==> src/rtl/coh_mem_responder.sv <==
// Memory-side responder for the snooping coherence bus: tracks per-line memory state and owner,
// returns line data after a fixed access latency and absorbs owner writebacks.
//
// state | meaning
// READY | idle, request port open
// LAT   | data response pending, latency down-counter running
// RESP  | resp_valid held with stable fields until resp_ready
module coh_mem_responder #(
  parameter int NUM_SETS       = 4,
  parameter int CACHELINE_SIZE = 256,
  parameter int MEM_LATENCY    = 4,
  parameter int MEM_ID         = 8
) (
  input  logic                      clk,
  input  logic                      rst,
  input  logic                      req_valid,
  output logic                      req_ready,
  input  logic [3:0]                req_source,
  input  logic [31:0]               req_addr,
  input  logic [1:0]                req_bus_tx,
  input  logic                      wb_valid,
  input  logic [31:0]               wb_addr,
  input  logic [CACHELINE_SIZE-1:0] wb_data,
  output logic                      resp_valid,
  input  logic                      resp_ready,
  output logic [3:0]                resp_source,
  output logic [3:0]                resp_destination,
  output logic                      resp_memory_flag,
  output logic [1:0]                resp_way,
  output logic [31:0]               resp_addr,
  output logic [CACHELINE_SIZE-1:0] resp_data,
  output logic [1:0]                resp_mmsg
);

  localparam int INDEX_WIDTH = (NUM_SETS > 1) ? $clog2(NUM_SETS) : 1;
  localparam logic [1:0] MSG_EXCLUSIVE = 2'd0;
  localparam logic [1:0] MSG_DATA      = 2'd1;

  typedef enum logic [1:0] {BUS_GETS = 2'd0, BUS_GETM = 2'd1, BUS_PUTM = 2'd2, BUS_NONE = 2'd3} bus_tx_t;
  typedef enum logic [2:0] {
    MEM_MI = 3'd0, MEM_MS = 3'd1, MEM_MEORM = 3'd2, MEM_MEORMD = 3'd3, MEM_MID = 3'd4, MEM_MSD = 3'd5
  } mem_state_t;
  typedef enum logic [1:0] {ST_READY = 2'd0, ST_LAT = 2'd1, ST_RESP = 2'd2} fsm_t;

  fsm_t                      state_q, state_d;
  logic [3:0]                cnt_q;
  logic [INDEX_WIDTH-1:0]    pend_idx;
  mem_state_t                line_state [NUM_SETS];
  logic [3:0]                line_owner [NUM_SETS];
  logic [CACHELINE_SIZE-1:0] line_data  [NUM_SETS];

  logic [INDEX_WIDTH-1:0] req_idx, wb_idx;
  bus_tx_t                req_tx;
  logic                   req_fire, owner_hit;
  logic                   act_resp, act_excl, act_upd;
  mem_state_t             act_state;
  logic [3:0]             act_owner;
  logic                   wb_to_ms, wb_to_mi;
  logic                   unused_bits;

  assign req_idx     = req_addr[5 +: INDEX_WIDTH];
  assign wb_idx      = wb_addr[5 +: INDEX_WIDTH];
  assign req_tx      = bus_tx_t'(req_bus_tx);
  assign unused_bits = ^{req_addr[4:0], wb_addr};

  assign req_ready = (state_q == ST_READY) &&
                     (line_state[req_idx] != MEM_MID) && (line_state[req_idx] != MEM_MSD);
  assign req_fire  = req_valid && req_ready;
  assign owner_hit = (req_source == line_owner[req_idx]);

  assign wb_to_ms = wb_valid && (line_state[wb_idx] == MEM_MSD);
  assign wb_to_mi = wb_valid && (line_state[wb_idx] == MEM_MID);

  assign resp_memory_flag = 1'b0;
  assign resp_way         = 2'b00;

  // Stale PUTMs and requests from the current owner fall through with no action.
  always_comb begin
    act_resp  = 1'b0;
    act_excl  = 1'b0;
    act_upd   = 1'b0;
    act_state = line_state[req_idx];
    act_owner = line_owner[req_idx];
    if (req_fire) begin
      case (req_tx)
        BUS_GETS: begin
          if (line_state[req_idx] == MEM_MI) begin
            act_resp  = 1'b1;
            act_excl  = 1'b1;
            act_upd   = 1'b1;
            act_state = MEM_MEORM;
            act_owner = req_source;
          end else if (line_state[req_idx] == MEM_MS) begin
            act_resp = 1'b1;
          end else if (line_state[req_idx] == MEM_MEORM && !owner_hit) begin
            act_upd   = 1'b1;
            act_state = MEM_MSD;
          end
        end
        BUS_GETM: begin
          if (line_state[req_idx] == MEM_MI || line_state[req_idx] == MEM_MS) begin
            act_resp  = 1'b1;
            act_upd   = 1'b1;
            act_state = MEM_MEORM;
            act_owner = req_source;
          end else if (line_state[req_idx] == MEM_MEORM && !owner_hit) begin
            act_upd   = 1'b1;
            act_owner = req_source;
          end
        end
        BUS_PUTM: begin
          if (line_state[req_idx] == MEM_MEORM && owner_hit) begin
            act_upd   = 1'b1;
            act_state = MEM_MID;
          end
        end
        default: ;
      endcase
    end
  end

  always_comb begin
    state_d = state_q;
    case (state_q)
      ST_READY: if (act_resp) state_d = ST_LAT;
      ST_LAT:   if (cnt_q == 4'd0) state_d = ST_RESP;
      ST_RESP:  if (resp_ready) state_d = ST_READY;
      default:  state_d = ST_READY;
    endcase
  end

  always_ff @(posedge clk or posedge rst) begin
    if (rst) begin
      state_q          <= ST_READY;
      cnt_q            <= 4'd0;
      pend_idx         <= '0;
      resp_valid       <= 1'b0;
      resp_source      <= 4'd0;
      resp_destination <= 4'd0;
      resp_addr        <= 32'd0;
      resp_data        <= '0;
      resp_mmsg        <= 2'd0;
      for (int i = 0; i < NUM_SETS; i++) begin
        line_state[i] <= MEM_MI;
        line_owner[i] <= 4'd0;
        line_data[i]  <= '0;
      end
    end else begin
      state_q <= state_d;
      if (state_q == ST_READY && act_resp) begin
        cnt_q            <= 4'(MEM_LATENCY - 1);
        pend_idx         <= req_idx;
        resp_destination <= req_source;
        resp_addr        <= {req_addr[31:5], 5'b0};
        resp_mmsg        <= act_excl ? MSG_EXCLUSIVE : MSG_DATA;
      end else if (state_q == ST_LAT && cnt_q != 4'd0) begin
        cnt_q <= cnt_q - 4'd1;
      end
      // Forward a same-edge writeback so the response never carries superseded data.
      if (state_q == ST_LAT && cnt_q == 4'd0) begin
        resp_valid  <= 1'b1;
        resp_source <= 4'(MEM_ID);
        resp_data   <= ((wb_to_ms || wb_to_mi) && wb_idx == pend_idx) ? wb_data : line_data[pend_idx];
      end
      if (state_q == ST_RESP && resp_ready) resp_valid <= 1'b0;
      if (act_upd) begin
        line_state[req_idx] <= act_state;
        line_owner[req_idx] <= act_owner;
      end
      if (wb_to_ms) begin
        line_state[wb_idx] <= MEM_MS;
        line_data[wb_idx]  <= wb_data;
      end else if (wb_to_mi) begin
        line_state[wb_idx] <= MEM_MI;
        line_owner[wb_idx] <= 4'd0;
        line_data[wb_idx]  <= wb_data;
      end
    end
  end

endmodule

==> config.mk <==
export PLATFORM = asap7
export DESIGN_NAME = coh_mem_responder
export DESIGN_NICKNAME = d
export VERILOG_FILES = /design/src/rtl/coh_mem_responder.sv
export SDC_FILE = /design/constraint.sdc
export NUM_CORES = 2
export LEC_CHECK = 0
export BUFFER_PORTS_ARGS = -buffer_cell BUFx4_ASAP7_75t_R
export CAP_MARGIN = 25
export CORE_ASPECT_RATIO = 1.5
export CORE_MARGIN = 1.2
export CORE_UTILIZATION = 45
export CORNER = TC
export DETAILED_ROUTE_END_ITERATION = 12
export PLACE_DENSITY = 0.72
export SLEW_MARGIN = 10
export SYNTH_ARGS = -nofsm -noshare
export SYNTH_HDL_FRONTEND = slang
export SYNTH_SLANG_ARGS = --single-unit
export TNS_END_PERCENT = 1
==> constraint.sdc <==
# times in ps, capacitances in fF
create_clock -name clk -period 8420 [get_ports clk]
set_input_delay 842 -clock clk [delete_from_list [all_inputs] [get_ports clk]]
set_output_delay 842 -clock clk [all_outputs]
set_load 2 [all_outputs]
==> metrics <==
post-DR wirelength/cell=2.53 um; depth of the worst hold-timing path=1; slack of the worst reg-to-reg path=7662 ps; number of levels the H-tree was split into=3; crit path kind=in2out; M2 track utilization from global routing=25.8%; M4 Usage GRT=2.97%; length of routed M3 wiring=11400 um; number of synthesized register bits=1348; remaining max-slew budget at the tightest pin=6.02%; Worst Min Path Start=line_state[10]; layout cell share with drive strength beyond 1=34.5%; number of I/O pins=634; number of clock buffers inserted by TritonCTS=70; wire length on M4=2830 um; global-route wire length before repair=34900 um; global routing M3 resource utilization=22.7%; crit-path max FO=16; placer's final routability congestion estimate=0.566; Post-CTS Setup Repair Bufs=0; register area=511 sq um; root buf cell=BUFx16f_ASAP7_75t_R; highest-utilization routing layer at the global route stage=M2; worst hold path endpoint=line_state[10]; vias in the first global route=61900; number of I/O port buffers=586; Mapped Avg Cell Area=0.146 sq um; Cells after DPL=8847; reg-to-reg startpoint=line_state[2]; Worst setup EP type=primary output; gate count after technology mapping=6819; overall overflow remaining after global route=0; Layout area overhead=14.2%; Max IR drop VDD=234 uV; area taken by multi-input logic gates=403 sq um; number of DRC markers after the initial detailed-route iteration=1745; overall via count from detail_route=68100; standard cell core area=2190 sq um; RSZ-0062 raised after global routing=false; Clock Pin Slew Worst Setup and Hold Paths=18 ps; M2 Routed Length=7850 um; buffer depth of the longest clock path=3; detailed-router iteration count before antenna repair=6; final worst-path cycle share=23.0%; final routed DRC violation total=0; number of inserted diodes=0; maximum capacitance violations=0; power density over the cells=691 nW/um^2; insertion delay of the later-clocked pin in the worst-skew pair=112 ps; terminus of the critical flop-to-flop path=line_data[694]; number of max-slew violations in the final report=0; TritonCTS sink count=1348; via count normalized by instance count=7.58; number of warnings reported in the yosys synthesis log=1; Layout Cells excl Fill=8975; CTS tree=done; count of filler cells inserted in the layout=10700; CP Data Required Time=7578 ps; total detailed-routing wirelength=22700 um; leak pwr=824 nW; y dimension of the die=60.0 um; number of cells on the worst reg-to-reg path=11; number of failing hold endpoints at the final stage=0; Seq/Total Area, Yosys=51.3%; Die Outline Area=2450 sq um; Post-Syn Area=996 sq um; total negative slack=0 ps; Final nets=8724; final worst path period need=1933 ps; clock skew after layout=16.3 ps; class of the tightest hold or removal check=reg2reg; largest net degree at the start of global routing=150; antenna-violating nets left=0; launching element type of the critical path=input pin; Post-CTS Hold Fix Bufs=0; setup slack after placement=6494 ps; status=complete, no violations; crit path DAT=1091 ps; hpwl dp=14100 um; initial cell density of the core=45.4%; site row count=212; die outline width=40.8 um; Unique masters post-synth=35; Setup Viol. Count Final=0; Worst Setup Slack, final=6487 ps; Fmax=0.517 GHz; Least-Margin Pin Slew=301 ps; post-cts repair resize count=0; all-layer global routing usage=10.9%
critical path, stage by stage:
cell,delay (ps)
BUFx4_ASAP7_75t_R,32
INVx1_ASAP7_75t_R,48
OA211x2_ASAP7_75t_R,61
OR2x2_ASAP7_75t_R,35
OA211x2_ASAP7_75t_R,35
BUFx4_ASAP7_75t_R,28
metal layers:
metal / up-vias / share of wire, %
M1: 24200 / -
M2: 38900 / 35
M3: 4566 / 50
M4: 391 / 12
M5: 2 / 2.9
M6: 0 / 0
M7: - / 0
cell usage in the layout (no fill, tap or decap), drive strengths merged, types with 2 or more instances in the layout:
| cell type | count |
|---|---|
| NAND2 | 1600 |
| DFFASRHQN | 1348 |
| TIEHI | 1348 |
| OA21 | 1081 |
| INV | 847 |
| OA211 | 792 |
| BUF | 788 |
| AO21 | 271 |
| OR3 | 265 |
| TIELO | 12 |
| AND2 | 11 |
| OR2 | 10 |
| NOR2 | 9 |
| AND3 | 8 |
| AOI21 | 8 |
| OAI21 | 6 |
| CKINVDC | 6 |
| XNOR2 | 5 |
| AO32 | 5 |
| AND4 | 4 |
| OR4 | 4 |
| AO211 | 4 |
| NOR3 | 3 |
| XOR2 | 2 |
| NAND3 | 2 |
| AO221 | 2 |
power by group:
part           internal, W  total, W  leakage [nW]  switching [W]
Clock            0.0000954  0.000163          60.0      0.0000674
Sequential        0.000273  0.000313           262      0.0000396
Combinational     0.000176  0.000310           502       0.000133
Total             0.000545  0.000786           824       0.000240
metrics by stage:
stage | instance area (sq um) | power [W] | utilization, % | hold slack [ps]
final | 1140 | 0.000786 | 51.8 | 56.5
after global routing | 1140 | 0.000811 | 51.8 | 58.7
after CTS | 1130 | 0.000787 | 51.7 | 56.7
after detailed placement | 1100 | 0.000625 | 49.9 | 57.0
after global placement | 1100 | 0.000622 | 49.9 | 56.0
after floorplan | 1060 | 0.000580 | - | 54.7
cells in the mapped netlist (all sizes together):
| cell type | number | area [sq um] |
|---|---|---|
| OA21 | 1081 | 110 |
| AO211 | 4 | 0.933 |
| OA211 | 792 | 92.4 |
| AO22 | 1 | 0.131 |
| AND4 | 4 | 0.408 |
| AO32 | 5 | 0.583 |
| NAND3 | 2 | 0.321 |
| AO221 | 2 | 0.292 |
| XNOR2 | 5 | 0.802 |
| AND3 | 8 | 0.700 |
| OR2 | 10 | 0.875 |
| AND2 | 11 | 0.962 |
| BUF | 541 | 45.8 |
| OR4 | 4 | 0.408 |
| OA31 | 1 | 0.219 |
| AO21 | 271 | 26.5 |
| AOI21 | 8 | 0.933 |
| OR3 | 265 | 23.2 |
| NOR3 | 3 | 0.612 |
| XOR2 | 2 | 0.321 |
| NOR2 | 9 | 0.787 |
| INV | 833 | 36.5 |
| TIEHI | 1 | 0.0437 |
| AO33 | 1 | 0.146 |
| TIELO | 1 | 0.0437 |
| NAND2 | 1600 | 140 |
| OAI21 | 6 | 0.700 |
| DFFASRHQN | 1348 | 511 |
flip-flops by register name, indices dropped and copies added, names as in the netlist:
signal and flops:
cnt_q 4, resp_valid 1, resp_mmsg 1, resp_destination 4, pend_idx 1, line_state 12, state_q 2, resp_source 1
resp_addr 26, line_owner 16, line_data 1024, resp_data 256
how the worst max path moves through the flow:
stage,startpoint,endpoint
3_5_place_dp,req_addr[6],req_ready
5_1_grt,req_addr[6],req_ready
2_1_floorplan,rst,cnt_q[0]
3_3_place_gp,req_addr[6],req_ready
4_1_cts,req_addr[6],req_ready
6_report,req_addr[6],req_ready
cell families (layout without fill, tap and decap cells):
group	count (synthesis)	after routing	synth area share, %
compound gates	2172	2172	23.4
xor+xnor	7	7	0.113
buf+inv	1374	1641	8.25
flops	1348	1348	51.3
other cells	2	1360	0.00878
simple gates	1916	1916	16.9
cell type report:
cell class	count	area share, %
Clock inverter	20	0.317
Inverter	833	3.21
Tap cell	531	1.36
Tie cell	1360	5.23
Timing Repair Buffer	685	6.42
Clock buffer	103	3.11
Multi-Input combinational cell	4095	35.4
Sequential cell	1348	44.9
(Power assumes the default switching activity.)
